This design was run with a modified .lib file in place of the original IHP SG13G2 PDK's. Gate delays, capacitances and power were changed (see the excerpt below), so these are not the results of the original IHP SG13G2. The PDK's .lef, .gds and wire RC files are unchanged.

File: src/rtl/enc_16x4_seq_pkg.sv
// Shared definitions for the sequential 16-to-4 encoder.
// Holds the vector/index widths, the FSM state type and a popcount helper
// sized so that a full 16-bit vector (count 16) still fits.
package enc_16x4_seq_pkg;

  localparam int N     = 16;     // request vector width
  localparam int W     = 4;      // encoded index width, log2(N)
  localparam int CNT_W = W + 1;  // popcount width, holds 0..N

  typedef enum logic {
    IDLE = 1'b0,
    EMIT = 1'b1
  } state_t;

  function automatic logic [CNT_W-1:0] popcount(input logic [N-1:0] v);
    logic [CNT_W-1:0] c;
    c = '0;
    for (int i = 0; i < N; i++) begin
      c = c + CNT_W'(v[i]);
    end
    return c;
  endfunction

endpackage

File: src/rtl/enc_16x4_seq_if.sv
// Handshake bundle for enc_16x4_seq.
// Input side : in_valid/in_ready with the d_in request vector.
// Output side: out_valid/out_ready with e_out, out_last, remain, plus the
//              zero_in pulse reporting an accepted all-zero vector.
// slave  : the encoder's view.
// master : the surrounding environment's view (producer and consumer).
interface enc_16x4_seq_if;
  import enc_16x4_seq_pkg::*;

  logic             in_valid;
  logic             in_ready;
  logic [N-1:0]     d_in;
  logic             out_valid;
  logic             out_ready;
  logic [W-1:0]     e_out;
  logic             out_last;
  logic [CNT_W-1:0] remain;
  logic             zero_in;

  modport slave (
    input  in_valid, d_in, out_ready,
    output in_ready, out_valid, e_out, out_last, remain, zero_in
  );

  modport master (
    output in_valid, d_in, out_ready,
    input  in_ready, out_valid, e_out, out_last, remain, zero_in
  );

endinterface

File: src/rtl/enc_16x4_seq_lsb_prio_enc.sv
// Combinational lowest-set-bit priority encoder.
// Ports:
//   vec  in  N  vector to encode
//   idx  out W  index of the lowest set bit (0 when vec is all zero)
//   any  out 1  at least one bit of vec is set
module lsb_prio_enc
  import enc_16x4_seq_pkg::*;
(
  input  logic [N-1:0] vec,
  output logic [W-1:0] idx,
  output logic         any
);

  // Scan from the top down so the lowest set bit is the last one written.
  always_comb begin
    idx = '0;
    for (int i = N - 1; i >= 0; i--) begin
      if (vec[i]) idx = W'(i);
    end
  end

  assign any = |vec;

endmodule

File: src/rtl/enc_16x4_seq.sv
// Sequential 16-to-4 encoder: accepts a multi-hot request vector and emits
// the index of every set bit, lowest first, one per output handshake.
// Ports:
//   clk  in  system clock, rising edge
//   rst  in  asynchronous active-high reset
//   bus  slave modport of enc_16x4_seq_if (input and output handshakes)
//
// state | meaning
// ------+--------------------------------------------------------------
// IDLE  | in_ready=1, waiting for a vector; all-zero vector pulses zero_in
// EMIT  | out_valid=1, presenting lowest pending index until drained
module enc_16x4_seq
  import enc_16x4_seq_pkg::*;
(
  input  logic          clk,
  input  logic          rst,
  enc_16x4_seq_if.slave bus
);

  state_t           state, state_n;
  logic [N-1:0]     pending, pending_n;
  logic [N-1:0]     pend_cand;
  logic [W-1:0]     enc_idx;
  logic             enc_any;
  logic [CNT_W-1:0] d_cnt;

  logic             in_ready_n, out_valid_n, out_last_n, zero_in_n;
  logic [W-1:0]     e_out_n;
  logic [CNT_W-1:0] remain_n;

  // The single encoder looks at what pending would become: the incoming
  // vector while idle, or pending minus the index being handed off in EMIT.
  assign pend_cand = (state == IDLE) ? bus.d_in
                                     : (pending & ~(N'(1) << bus.e_out));
  assign d_cnt     = popcount(bus.d_in);

  lsb_prio_enc u_enc (
    .vec (pend_cand),
    .idx (enc_idx),
    .any (enc_any)
  );

  always_ff @(posedge clk or posedge rst) begin
    if (rst) begin
      state         <= IDLE;
      pending       <= '0;
      bus.in_ready  <= 1'b1;
      bus.out_valid <= 1'b0;
      bus.e_out     <= '0;
      bus.out_last  <= 1'b0;
      bus.remain    <= '0;
      bus.zero_in   <= 1'b0;
    end else begin
      state         <= state_n;
      pending       <= pending_n;
      bus.in_ready  <= in_ready_n;
      bus.out_valid <= out_valid_n;
      bus.e_out     <= e_out_n;
      bus.out_last  <= out_last_n;
      bus.remain    <= remain_n;
      bus.zero_in   <= zero_in_n;
    end
  end

  always_comb begin
    state_n     = state;
    pending_n   = pending;
    in_ready_n  = bus.in_ready;
    out_valid_n = bus.out_valid;
    e_out_n     = bus.e_out;
    out_last_n  = bus.out_last;
    remain_n    = bus.remain;
    zero_in_n   = 1'b0;

    case (state)
      IDLE: begin
        if (bus.in_valid) begin
          if (!enc_any) begin
            zero_in_n = 1'b1;
          end else begin
            state_n     = EMIT;
            pending_n   = pend_cand;
            in_ready_n  = 1'b0;
            out_valid_n = 1'b1;
            e_out_n     = enc_idx;
            remain_n    = d_cnt;
            out_last_n  = (d_cnt == CNT_W'(1));
          end
        end
      end
      EMIT: begin
        if (bus.out_ready) begin
          pending_n = pend_cand;
          if (enc_any) begin
            e_out_n    = enc_idx;
            remain_n   = bus.remain - CNT_W'(1);
            out_last_n = (bus.remain == CNT_W'(2));
          end else begin
            // Last index taken; e_out keeps its final value.
            state_n     = IDLE;
            in_ready_n  = 1'b1;
            out_valid_n = 1'b0;
            out_last_n  = 1'b0;
            remain_n    = '0;
          end
        end
      end
      default: begin
        state_n = IDLE;
      end
    endcase
  end

endmodule
File: src/flat_wrapper.sv
// flat-port wrapper written by rule: the top's interface ports become plain ports
module enc_16x4_seq_flat import enc_16x4_seq_pkg::*;
  (clk, rst, bus_in_valid, bus_d_in, bus_out_ready, bus_in_ready, bus_out_valid, bus_e_out, bus_out_last, bus_remain, bus_zero_in);
  enc_16x4_seq_if bus_i ();
  input  logic clk;
  input  logic rst;
  input wire logic [$bits(bus_i.in_valid)-1:0] bus_in_valid;
  input wire logic [$bits(bus_i.d_in)-1:0] bus_d_in;
  input wire logic [$bits(bus_i.out_ready)-1:0] bus_out_ready;
  output wire logic [$bits(bus_i.in_ready)-1:0] bus_in_ready;
  output wire logic [$bits(bus_i.out_valid)-1:0] bus_out_valid;
  output wire logic [$bits(bus_i.e_out)-1:0] bus_e_out;
  output wire logic [$bits(bus_i.out_last)-1:0] bus_out_last;
  output wire logic [$bits(bus_i.remain)-1:0] bus_remain;
  output wire logic [$bits(bus_i.zero_in)-1:0] bus_zero_in;
  assign bus_i.in_valid = bus_in_valid;
  assign bus_i.d_in = bus_d_in;
  assign bus_i.out_ready = bus_out_ready;
  assign bus_in_ready = bus_i.in_ready;
  assign bus_out_valid = bus_i.out_valid;
  assign bus_e_out = bus_i.e_out;
  assign bus_out_last = bus_i.out_last;
  assign bus_remain = bus_i.remain;
  assign bus_zero_in = bus_i.zero_in;
  enc_16x4_seq u_core (.clk(clk), .rst(rst), .bus(bus_i));
endmodule
File: config.mk
export PLATFORM = ihp-sg13g2
export DESIGN_NAME = enc_16x4_seq_flat
export DESIGN_NICKNAME = d
export VERILOG_FILES = /design/src/rtl/enc_16x4_seq_pkg.sv /design/src/rtl/enc_16x4_seq_if.sv /design/src/rtl/enc_16x4_seq_lsb_prio_enc.sv /design/src/rtl/enc_16x4_seq.sv /design/src/flat_wrapper.sv
export SDC_FILE = /design/constraint.sdc
export NUM_CORES = 1
export LEC_CHECK = 0
export BUFFER_PORTS_ARGS = -buffer_cell sg13g2_buf_2
export CELL_PAD_IN_SITES_DETAIL_PLACEMENT = 1
export CELL_PAD_IN_SITES_GLOBAL_PLACEMENT = 1
export CORE_ASPECT_RATIO = 0.6
export CORE_MARGIN = 17
export CORE_UTILIZATION = 51
export CTS_CLUSTER_SIZE = 4
export DETAILED_ROUTE_END_ITERATION = 16
export GPL_TIMING_DRIVEN = 0
export LIB_FILES = /design/modified/sg13g2_stdcell_typ_1p20V_25C.lib
export PLACE_DENSITY = 0.92
export RECOVER_POWER = 50
export SYNTH_ARGS = -nofsm -noshare
export SYNTH_HDL_FRONTEND = slang
export SYNTH_SLANG_ARGS = --single-unit
File: constraint.sdc
create_clock -name clk -period 4.87 [get_ports clk]
set_clock_uncertainty 0.05 [all_clocks]
set_input_delay 0.7305 -clock clk [delete_from_list [all_inputs] [get_ports clk]]
set_output_delay 0.7305 -clock clk [all_outputs]
set_load 0.005 [all_outputs]
File: ihp-sg13g2_excerpts/config.mk
# Excerpt of ihp-sg13g2/config.mk
# A value set with ?= is a default, which the design's own settings replace.
export DONT_USE_CELLS += \
sg13g2_lgcp_1 \
sg13g2_sighold \
sg13g2_slgcp_1 \
sg13g2_dfrbp_2
export IO_PLACER_V ?= Metal2
export IO_PLACER_H ?= Metal3
export MIN_ROUTING_LAYER    ?= Metal2
export MAX_ROUTING_LAYER    ?= Metal5
File: ihp-sg13g2_excerpts/tech.lef
# Excerpt of ihp-sg13g2/lef/sg13g2_tech.lef
LAYER Metal1
  TYPE ROUTING ;
  DIRECTION HORIZONTAL ;
  PITCH 0.42 ;
  WIDTH 0.16 ;
END Metal1
LAYER Metal2
  TYPE ROUTING ;
  DIRECTION VERTICAL ;
  PITCH 0.48 ;
  WIDTH 0.20 ;
END Metal2
LAYER Metal3
  TYPE ROUTING ;
  DIRECTION HORIZONTAL ;
  PITCH 0.42 ;
  WIDTH 0.20 ;
END Metal3
LAYER Metal4
  TYPE ROUTING ;
  DIRECTION VERTICAL ;
  PITCH 0.48 ;
  WIDTH 0.20 ;
END Metal4
LAYER Metal5
  TYPE ROUTING ;
  DIRECTION HORIZONTAL ;
  PITCH 0.42 ;
  WIDTH 0.20 ;
END Metal5
# Excerpt of ihp-sg13g2/lef/sg13g2_stdcell.lef
SITE CoreSite
  CLASS CORE ;
  SIZE 0.48 BY 3.78 ;
END CoreSite
File: ihp-sg13g2_excerpts/setRC.tcl
# Excerpt of ihp-sg13g2/setRC.tcl
# Resistance in kohm and capacitance in pF, per um of wire. Final timing uses extracted values instead.
set_layer_rc -layer Metal2 -resistance 2.53519E-03 -capacitance 1.69121E-04
set_layer_rc -layer Metal3 -resistance 1.54329E-03 -capacitance 1.82832E-04
set_layer_rc -layer Metal4 -resistance 6.31424E-04 -capacitance 1.66454E-04
set_layer_rc -layer Metal5 -resistance 6.84051E-04 -capacitance 8.57431E-05
set_wire_rc -signal -resistance 2.07259E-03 -capacitance 1.73072E-04
set_wire_rc -clock -resistance 2.48603E-03 -capacitance 1.44812E-04
File: ihp-sg13g2_excerpts/modified/cells.lib
/* Modified .lib (not the original IHP SG13G2 values) */
/* Excerpt of the modified library that the flow read. Cells: for some kinds of gate, the type with
   the most instances after synthesis. It also covers part of the worst setup path after synthesis.
   Delay tables are given for some arcs of that path, cut to the rows and columns near its slews and
   loads. Of an arc's conditions, only those that set its delay on the path are kept. The other
   tables are samples, cut to their first index points. Other cells, attributes and tables are
   omitted. */
/* /design/modified/sg13g2_stdcell_typ_1p20V_25C.lib (modified) */
library (sg13g2_stdcell_typ_1p20V_25C) {
  delay_model : table_lookup;
  capacitive_load_unit (1,pf);
  leakage_power_unit : "1pW";
  time_unit : "1ns";
  voltage_unit : "1V";
  nom_voltage : 1.2;
  power_lut_template (POWER_7x7ds1) {
    variable_1 : input_transition_time;
    variable_2 : total_output_net_capacitance;
  }
  lu_table_template (TIMING_DELAY_7x7ds1) {
    variable_1 : input_net_transition;
    variable_2 : total_output_net_capacitance;
  }
  power_lut_template (passive_POWER_7x1ds1) {
    variable_1 : input_transition_time;
  }
  cell (sg13g2_a21oi_1) {
    area : 9.072;
    cell_leakage_power : 132.793;
    pin (Y) {
      direction : "output";
      function : "!((A1*A2)+B1)";
      internal_power () {
        related_pin : "B1";
        rise_power (POWER_7x7ds1) {
          index_1 ("0.0186, 0.0966");
          index_2 ("0.001, 0.0234, 0.039");
          values ( \
            "0.00213864, 0.00256534, 0.00252598", \
            "0.00208195, 0.00232801, 0.00237381" \
          );
        }
      }
    }
    pin (A1) {
      direction : "input";
      capacitance : 0.00259197;
    }
    pin (A2) {
      direction : "input";
      capacitance : 0.00262256;
    }
    pin (B1) {
      direction : "input";
      capacitance : 0.00247533;
    }
  }
  cell (sg13g2_a21oi_2) {
    area : 14.5152;
    pin (Y) {
      direction : "output";
      function : "!((A1*A2)+B1)";
      timing () {
        related_pin : "B1";
        timing_sense : negative_unate;
        timing_type : combinational;
        when : "(A1 * !A2)";
        cell_rise (TIMING_DELAY_7x7ds1) {
          index_1 ("0.0966, 0.174, 0.3294");
          index_2 ("0.001, 0.0468");
          values ( \
            "0.0653938, 0.21031", \
            "0.0803572, 0.243872", \
            "0.100709, 0.302829" \
          );
        }
      }
    }
    pin (A1) {
      direction : "input";
      capacitance : 0.00499921;
    }
    pin (A2) {
      direction : "input";
      capacitance : 0.00522904;
    }
    pin (B1) {
      direction : "input";
      capacitance : 0.00485049;
    }
  }
  cell (sg13g2_and2_1) {
    area : 9.072;
    cell_leakage_power : 122.473;
    pin (X) {
      direction : "output";
      function : "(A*B)";
      timing () {
        related_pin : "A";
        timing_sense : positive_unate;
        timing_type : combinational;
        cell_rise (TIMING_DELAY_7x7ds1) {
          index_1 ("0.0186, 0.0966, 0.174");
          index_2 ("0.001, 0.0234, 0.039");
          values ( \
            "0.0510491, 0.104013, 0.137664", \
            "0.0758351, 0.129549, 0.163141", \
            "0.0921005, 0.14645, 0.180217" \
          );
        }
      }
    }
    pin (A) {
      direction : "input";
      capacitance : 0.00256799;
    }
    pin (B) {
      direction : "input";
      capacitance : 0.00256148;
    }
  }
  cell (sg13g2_buf_1) {
    area : 7.2576;
    cell_leakage_power : 80.5314;
    pin (X) {
      direction : "output";
      function : "A";
    }
    pin (A) {
      direction : "input";
      capacitance : 0.00153911;
    }
  }
  cell (sg13g2_buf_8) {
    area : 23.5872;
    pin (X) {
      direction : "output";
      function : "A";
      timing () {
        related_pin : "A";
        timing_sense : positive_unate;
        timing_type : combinational;
        cell_rise (TIMING_DELAY_7x7ds1) {
          index_1 ("0.0186, 0.0966");
          index_2 ("0.001, 0.1872, 0.312");
          values ( \
            "0.0351984, 0.0810879, 0.108724", \
            "0.0590175, 0.105648, 0.13319" \
          );
        }
      }
    }
    pin (A) {
      direction : "input";
      capacitance : 0.00582473;
    }
  }
  cell (sg13g2_dfrbpq_1) {
    area : 48.9888;
    cell_leakage_power : 714.722;
    pin (Q) {
      direction : "output";
      function : "IQ";
      timing () {
        related_pin : "CLK";
        timing_sense : non_unate;
        timing_type : rising_edge;
        cell_rise (TIMING_DELAY_7x7ds1) {
          index_1 ("0.0186, 0.0966");
          index_2 ("0.001, 0.0234");
          values ( \
            "0.114108, 0.161736", \
            "0.141535, 0.189582" \
          );
        }
      }
    }
    pin (CLK) {
      direction : "input";
      capacitance : 0.00185569;
      internal_power () {
        rise_power (passive_POWER_7x1ds1) {
          index_1 ("0.0186, 0.0966");
          values ( \
            "0.0079537, 0.00767556" \
          );
        }
      }
    }
    pin (D) {
      direction : "input";
      capacitance : 0.000951145;
    }
    pin (RESET_B) {
      direction : "input";
      capacitance : 0.00340806;
    }
    ff (IQ,IQN) {
      clear : "RESET_B'";
      clocked_on : "CLK";
      next_state : "D";
    }
  }
  cell (sg13g2_inv_1) {
    area : 5.4432;
    cell_leakage_power : 55.4428;
    pin (Y) {
      direction : "output";
      function : "!(A)";
      timing () {
        related_pin : "A";
        timing_sense : negative_unate;
        timing_type : combinational;
        cell_rise (TIMING_DELAY_7x7ds1) {
          index_1 ("0.0186, 0.0966");
          index_2 ("0.001, 0.0234, 0.039");
          values ( \
            "0.0143953, 0.0594278, 0.0896959", \
            "0.0278834, 0.0891653, 0.120639" \
          );
        }
      }
    }
    pin (A) {
      direction : "input";
      capacitance : 0.0025807;
    }
  }
  cell (sg13g2_mux2_1) {
    area : 18.144;
    cell_leakage_power : 337.484;
    pin (X) {
      direction : "output";
      function : "(!S*A0)+(S*A1)";
      timing () {
        related_pin : "A0";
        timing_sense : positive_unate;
        timing_type : combinational;
        cell_rise (TIMING_DELAY_7x7ds1) {
          index_1 ("0.0186, 0.0966, 0.174");
          index_2 ("0.001, 0.0234, 0.039");
          values ( \
            "0.0660981, 0.125182, 0.16232", \
            "0.0958103, 0.155173, 0.192392", \
            "0.116029, 0.176139, 0.213477" \
          );
        }
      }
    }
    pin (A0) {
      direction : "input";
      capacitance : 0.00186297;
    }
    pin (A1) {
      direction : "input";
      capacitance : 0.00193269;
    }
    pin (S) {
      direction : "input";
      capacitance : 0.00338371;
    }
  }
  cell (sg13g2_nand2_1) {
    area : 7.2576;
    cell_leakage_power : 100.745;
    pin (Y) {
      direction : "output";
      function : "!(A*B)";
      timing () {
        related_pin : "B";
        timing_sense : negative_unate;
        timing_type : combinational;
        cell_fall (TIMING_DELAY_7x7ds1) {
          index_1 ("0.174, 0.3294");
          index_2 ("0.001, 0.0234");
          values ( \
            "0.0813683, 0.215995", \
            "0.101566, 0.272345" \
          );
        }
      }
    }
    pin (A) {
      direction : "input";
      capacitance : 0.0024819;
    }
    pin (B) {
      direction : "input";
      capacitance : 0.00256118;
    }
  }
  cell (sg13g2_nor2_1) {
    area : 7.2576;
    cell_leakage_power : 74.6312;
    pin (Y) {
      direction : "output";
      function : "!(A+B)";
    }
    pin (A) {
      direction : "input";
      capacitance : 0.00258458;
    }
    pin (B) {
      direction : "input";
      capacitance : 0.0024812;
    }
  }
  cell (sg13g2_nor3_2) {
    area : 16.3296;
    pin (Y) {
      direction : "output";
      function : "!(A+B+C)";
      timing () {
        related_pin : "B";
        timing_sense : negative_unate;
        timing_type : combinational;
        cell_fall (TIMING_DELAY_7x7ds1) {
          index_1 ("0.0186, 0.0966");
          index_2 ("0.001, 0.0468");
          values ( \
            "0.0181973, 0.0553265", \
            "0.0371087, 0.0881363" \
          );
        }
      }
    }
    pin (A) {
      direction : "input";
      capacitance : 0.00489574;
    }
    pin (B) {
      direction : "input";
      capacitance : 0.00488903;
    }
    pin (C) {
      direction : "input";
      capacitance : 0.00473607;
    }
  }
  cell (sg13g2_o21ai_1) {
    area : 9.072;
    cell_leakage_power : 91.1808;
    pin (Y) {
      direction : "output";
      function : "!((A1+A2)*B1)";
      timing () {
        related_pin : "A1";
        timing_sense : negative_unate;
        timing_type : combinational;
        cell_rise (TIMING_DELAY_7x7ds1) {
          index_1 ("0.0186, 0.0966");
          index_2 ("0.001, 0.0234, 0.039");
          values ( \
            "0.0414417, 0.138649, 0.20521", \
            "0.0591159, 0.15874, 0.225477" \
          );
        }
      }
      internal_power () {
        related_pin : "B1";
        rise_power (POWER_7x7ds1) {
          index_1 ("0.0186, 0.0966");
          index_2 ("0.001, 0.0234, 0.039");
          values ( \
            "0.00153626, 0.00200214, 0.00199522", \
            "0.00139714, 0.00178803, 0.00182338" \
          );
        }
      }
    }
    pin (A1) {
      direction : "input";
      capacitance : 0.00246123;
    }
    pin (A2) {
      direction : "input";
      capacitance : 0.00243864;
    }
    pin (B1) {
      direction : "input";
      capacitance : 0.00234303;
    }
  }
  cell (sg13g2_or2_1) {
    area : 9.072;
    cell_leakage_power : 148.215;
    pin (X) {
      direction : "output";
      function : "(A+B)";
      timing () {
        related_pin : "A";
        timing_sense : positive_unate;
        timing_type : combinational;
        cell_rise (TIMING_DELAY_7x7ds1) {
          index_1 ("0.0186, 0.0966, 0.174");
          index_2 ("0.001, 0.0234, 0.039");
          values ( \
            "0.0411477, 0.0893089, 0.121015", \
            "0.0682772, 0.11682, 0.148565", \
            "0.0857728, 0.134951, 0.166666" \
          );
        }
      }
    }
    pin (A) {
      direction : "input";
      capacitance : 0.00199969;
    }
    pin (B) {
      direction : "input";
      capacitance : 0.00186067;
    }
  }
  cell (sg13g2_xnor2_1) {
    area : 14.5152;
    cell_leakage_power : 194.767;
    pin (Y) {
      direction : "output";
      function : "!(A^B)";
      timing () {
        related_pin : "A";
        timing_sense : non_unate;
        timing_type : combinational;
        cell_rise (TIMING_DELAY_7x7ds1) {
          index_1 ("0.0966, 0.174, 0.3294");
          index_2 ("0.001, 0.0234");
          values ( \
            "0.067189, 0.179238", \
            "0.0812187, 0.202021", \
            "0.0999416, 0.24232" \
          );
        }
      }
    }
    pin (A) {
      direction : "input";
      capacitance : 0.00562179;
    }
    pin (B) {
      direction : "input";
      capacitance : 0.00508831;
    }
  }
}
(results with the modified .lib)
# Word level (Yosys, flattened, before mapping)
# Index checks and enable logic that the tools add are counted.
# W data, S select, Z words.
# totals
regBits	30
inputBits	20
# classes
n_addsub	16
eq_ne	6
shift	1
muxes	52
bitwise_logic	3
reduce_logical	4
# op_table
cell	count
$mux W4	19
$add A5 B1 Y5	14
$mux W16	4
$pmux W16 S2	1
$mux W5	4
$mux W1	18
$and A16 B16 Y16	1
$not A16 Y16	1
$reduce_or A16 Y1	1
$shl A1 B4 Y16 const A	1
$pmux W5 S2	1
$pmux W1 S2	4
$pmux W4 S2	1
$ne A2 B2 Y1 const B	3
$eq A5 B1 Y1 const B	1
$eq A5 B2 Y1 const B	1
$sub A5 B1 Y5 const B	1
$reduce_and A4 Y1	1
$reduce_and A3 Y1	1
$add A1 B1 Y2	1
$ne A2 B1 Y1 const B	1
$reduce_and A2 Y1	1
$not A1 Y1	1

# Logic depth before layout (Yosys ltp)
# logic_depth
word_depth	23
mapped_depth	14

# Hierarchy
# From an unflattened synthesis, not the netlist that was laid out.
# hier_totals
cells_unflattened	329
hier_area_um2	4575.7
# by_module_without_submodules
module	instances	cells_each	area_each_um2	seq_area_each_um2
enc_16x4_seq	1	294	4232.8	1469.7
lsb_prio_enc	1	35	342.9	0.0

# Worst setup path after synthesis
# No wires, ideal clock.
# synth_path
path_kind	input-to-reg
start	input port bus_d_in[0]
end	register u_core.bus.remain[2] (netlist name)
setup_ps	86
arrival_time_ps	2012
required_time_ps	4734
path_slack_ps	2722
cell_stages	12
n_path_buf	1
cell_sequence	buf_8 xor2_1 xnor2_1 nand2_1 a21oi_2 nor3_2 xnor2_1 nand3_1 nand4_1 nand4_1 xnor2_1 a21o_1
# synth_via
elab_chain_cells	18
# synth_rtl
element	line_no	rtl
from (decl)	flat_wrapper.sv:8	input wire logic [$bits(bus_i.d_in)-1:0] bus_d_in;
$add A1 B1 Y2	enc_16x4_seq_pkg.sv:19	c = c + CNT_W'(v[i]);
$add A5 B1 Y5 (14 in a row)	enc_16x4_seq_pkg.sv:19	
$mux W5	enc_16x4_seq.sv:78	if (!enc_any) begin
$mux W5	enc_16x4_seq.sv:77	if (bus.in_valid) begin
$pmux W5 S2	enc_16x4_seq.sv:75	case (state)
# Parallel ways exist; a longest one is shown, timed or not. The select of a mux whose other input is x is not followed.
# A chain may end at the register's enable or synchronous reset.

# Final worst setup path
# layout_path
start	input port bus_d_in[6]
end	register u_core.bus.remain[3] (netlist name)
# layout_via
elab_chain_cells	13
# layout_rtl
element	line_no
$add A5 B1 Y5 (10 in a row)	enc_16x4_seq_pkg.sv:19
$mux W5	enc_16x4_seq.sv:78
$mux W5	enc_16x4_seq.sv:77
$pmux W5 S2	enc_16x4_seq.sv:75
# Parallel ways exist; a longest one is shown, timed or not. The select of a mux whose other input is x is not followed.

# Use of the excerpt's cells after synthesis
# synth_cell_usage
cell	count	total_area_um2
a21oi_1	46	417.3
o21ai_1	42	381.0
nor2_1	37	268.5
nand2_1	34	246.8
dfrbpq_1	30	1469.7
inv_1	26	141.5
buf_1	25	181.4
xnor2_1	15	217.7
mux2_1	14	254.0
and2_1	8	72.6
or2_1	6	54.4
buf_8	4	94.3
a21oi_2	2	29.0
nor3_2	1	16.3
types not in the excerpt (24)	144	1667.2
total	434	5511.9

# Slew, load and delay along the worst setup path after synthesis
# No wires, ideal clock.
# synth_path_start
path_kind	input-to-reg
input_arrival_ns	0.7305
# synth_path_arcs
cell	pins	edge_in_out	in_slew_ns	load_pF	cell_delay_ns
buf_8	A->X	rise->rise	0.0000	0.0176	0.0336
xor2_1	B->X	rise->rise	0.0135	0.0115	0.1089
xnor2_1	A->Y	rise->rise	0.1000	0.0226	0.1763
nand2_1	B->Y	rise->fall	0.1766	0.0125	0.1509
a21oi_2	B1->Y	fall->rise	0.1079	0.0049	0.0801
nor3_2	B->Y	rise->fall	0.0602	0.0075	0.0346
xnor2_1	B->Y	fall->rise	0.0236	0.0204	0.1347
nand3_1	C->Y	rise->fall	0.1615	0.0050	0.1362
nand4_1	C->Y	fall->rise	0.0840	0.0027	0.0719
nand4_1	C->Y	rise->fall	0.0500	0.0056	0.1390
xnor2_1	A->Y	fall->fall	0.1115	0.0048	0.1046
a21o_1	A2->X	fall->fall	0.0461	0.0010	0.1103
# synth_path_end
arrival_time_ns	2.0116
required_time_ns	4.7336
path_slack_ns	2.7221

(results with the modified .lib)
==> results.sh <==
export IMPL_antenna_found_initial=0
export IMPL_p_sw_share_pct=37.7
export IMPL_drtIter0Drc=184
export IMPL_clockBufferDepth=2
export IMPL_cts_root_buf="buf_4"
export IMPL_hp_class="reg2reg"
export IMPL_slowest_stage="nand3b_1"
export IMPL_clock_latency_ps=120
export IMPL_p_leak_uw=0.222
export IMPL_hold_viol=0
export IMPL_nNetsFinal=508
export IMPL_max_freq_mhz=404
export IMPL_crit_chain="buf_8 -> buf_1 -> xor2_1 -> a21o_1 -> a221oi_1 -> nand3b_1 -> nand2_1 -> buf_4 -> buf_1 -> nor3_1 -> nand3b_1 -> nor4_1 -> nand2_1 -> a21oi_1 -> nand2b_1"
export IMPL_wl_per_cell_um=28.5
export IMPL_ios=33
export IMPL_dieArea_um2=19300
export IMPL_drive_gt1_share_pct=9.63
export IMPL_antenna_cells=0
export IMPL_initial_utilization_pct=54.4
export IMPL_core_area_um2=10100
export IMPL_p_seq_share_pct=40.0
export IMPL_syn_num_nets=454
export IMPL_fp_dieW_um=168
export IMPL_cts_setup_buffers=0
export IMPL_ys_ff_latch=30
export IMPL_syn_area_um2=5510
export IMPL_ctsHoldBuffers=0
export IMPL_dr_pass1_iters=4
export IMPL_p_total_uw=883
export IMPL_htreeDepth=3
export IMPL_final_period_utilization_pct=50.8
export IMPL_grt_max_degree=9
export IMPL_cts_sinks=30
export IMPL_cts_tree="built"
export IMPL_gp_congestion=0.497
export IMPL_grt_pass1_vias=3467
export IMPL_syn_area_per_cell_um2=12.7
export IMPL_setup_violations_final=0
export IMPL_crit_path_end_kind="register"
export IMPL_grt_usage_pct=10.1
export IMPL_final_setup_tns_ps=0
export IMPL_cp_slowest_stage_delay_ps=250
export IMPL_p_sw_uw=333
export IMPL_cts_buffers=9
export IMPL_dr_total_vias=3258
export IMPL_ir_drop_v=0.00166
export IMPL_grt_overflow=0
export IMPL_slew_viol_final=0
export IMPL_viasPerCell=6.68
export IMPL_setup_ws_ps=2400
export IMPL_worstPathMaxFanout=8
export IMPL_slew_headroom_pct=88.1
export IMPL_drt_wl_total_um=13900
export IMPL_intPower_uw=549
export IMPL_tightest_slew_ps=297
export IMPL_place_ws_ps=2330
export IMPL_synth_cell_type_count=38
export IMPL_period_minus_slack_ps=2470
export IMPL_drv_fanout=0
export IMPL_nWellTaps=0
export IMPL_maxCapViolations=0
export IMPL_synth_warnings=1
export IMPL_post_cts_resized=0
export IMPL_power_frac_comb_pct=47.2
export IMPL_seq_area_frac_synth_pct=26.7
export IMPL_port_buffers=19
export IMPL_arrival_ps=2460
export IMPL_cts_clk_slew_worst_paths_ps=20
export IMPL_synth_top_flop_cell="dfrbpq_1"
export IMPL_num_rows=20
export IMPL_outcome="complete, no violations"
export IMPL_die_h_um=115
export IMPL_required_ps=4850
export IMPL_area_growth_pct=8.76
export IMPL_dpl_hpwl_um=11500
export IMPL_crit_type="in2reg"
export IMPL_antenna_left=0
export IMPL_rsz0062_at_grt="false"
export IMPL_powerDensity_nw_per_um2=147
export IMPL_grt_first_pass_wirelength_um=22100
export IMPL_p_clk_share_pct=12.8
export IMPL_crit_path_start_kind="primary input"
export IMPL_synth_cells=434
export IMPL_drc_errors=0
-- power groups by stage --
stage / Sequential (uW) / Combinational, uW / Clock (uW)
after floorplan: 343 / 284 / 0
after global placement: 349 / 378 / 0
after detailed placement: 355 / 407 / 0
after CTS: 353 / 413 / 115
after global routing: 360 / 465 / 125
final: 353 / 416 / 113
-- path summary, 6_finish.rpt --
kind / start / end / slack (ps) / depth (start not counted)
worst max register to register: u_core.bus.e_out[2]$_DFFE_PP0P_ / u_core.bus.remain[1]$_DFFE_PP0P_ / 3000 / 14
worst min register to register: u_core.pending[5]$_DFFE_PP0P_ / u_core.pending[5]$_DFFE_PP0P_ / 160 / 2
worst min-delay path: u_core.pending[5]$_DFFE_PP0P_ / u_core.pending[5]$_DFFE_PP0P_ / 160 / 2
min in group asynchronous: rst / u_core.state$_DFF_PP0_ / 800 / 3
worst max-delay path: bus_d_in[6] / u_core.bus.remain[3]$_DFFE_PP0P_ / 2400 / 15
max in group asynchronous: rst / u_core.pending[11]$_DFFE_PP0P_ / 3800 / 4
-- sequential cells by signal, summed over array words and instances (netlist names) --
| register | flops |
|---|---|
| u_core.bus.zero_in | 1 |
| u_core.state | 1 |
| u_core.pending | 16 |
| u_core.bus.e_out | 4 |
| u_core.bus.out_last | 1 |
| u_core.bus.out_valid | 1 |
| u_core.bus.in_ready | 1 |
| u_core.bus.remain | 5 |
-- metal layers --
metal | track usage, % | wire [um] | vias up
Metal3 | 17.6 | 6920 | 68
Metal4 | 0.0749 | 320 | 2
Metal2 | 23.4 | 6630 | 1548
Metal5 | 0 | 40 | -
Metal1 | - | - | 1640
-- layout make-up --
type / count / area, um^2
Fill cell: 764 / 4130
Buffer: 38 / 437
Multi-Input combinational cell: 339 / 3460
Clock buffer: 11 / 149
Sequential cell: 30 / 1470
Timing Repair Buffer: 43 / 334
Inverter: 27 / 149
-- layout by cell type (no fill, tap or decap), types with 15 or more instances in the layout --
| cell | count |
|---|---|
| inv_1 | 26 |
| a21oi_1 | 46 |
| buf_1 | 56 |
| nor2_1 | 37 |
| a21o_1 | 16 |
| nand2_1 | 34 |
| o21ai_1 | 42 |
| dfrbpq_1 | 30 |
| nand3_1 | 24 |
| buf_4 | 17 |
| xnor2_1 | 15 |
-- worst max-delay path: cells and delay by family --
kind	cells	cell delay (ps)
XOR/XNOR	1	170
AO/OA/AOI/OAI	3	330
buffers and inverters	4	290
AND/OR/NAND/NOR	7	930
-- synthesized netlist by cell type (7+ instances only) --
library cell / n / area [um^2]
nand2b_1: 10 / 90.7
nand2_1: 34 / 247
mux2_1: 14 / 254
buf_4: 8 / 116
nand3b_1: 7 / 88.9
a21o_1: 16 / 203
nor2b_1: 13 / 118
o21ai_1: 42 / 381
nor2_1: 37 / 269
nor3_1: 14 / 127
inv_1: 26 / 142
and2_1: 8 / 72.6
nand4_1: 9 / 98.0
a21oi_1: 46 / 417
dfrbpq_1: 30 / 1470
buf_1: 25 / 181
nand3_1: 24 / 218
a221oi_1: 7 / 102
xnor2_1: 15 / 218
-- logic make-up (layout without fill, tap and decap cells) --
kind of cell	after synthesis	after routing	synth area share [%]
buffers and inverters	65	119	10.6
DFF	30	30	26.7
AOI/OAI and AO/OA	119	119	21.7
muxes	16	16	5.33
xor gates and xnor gates	21	21	5.53
and+or+nand+nor	183	183	30.1
-- metrics by stage --
stage	hold slack (ps)	instances	instance area [um^2]	utilization, %
after detailed placement	163	477	5860	57.9
after floorplan	146	434	5510	-
after global routing	184	488	5990	59.2
after global placement	158	453	5680	56.1
after CTS	169	488	6010	59.3
final	164	488	5990	59.2
Power figures use the tool's default switching activity.
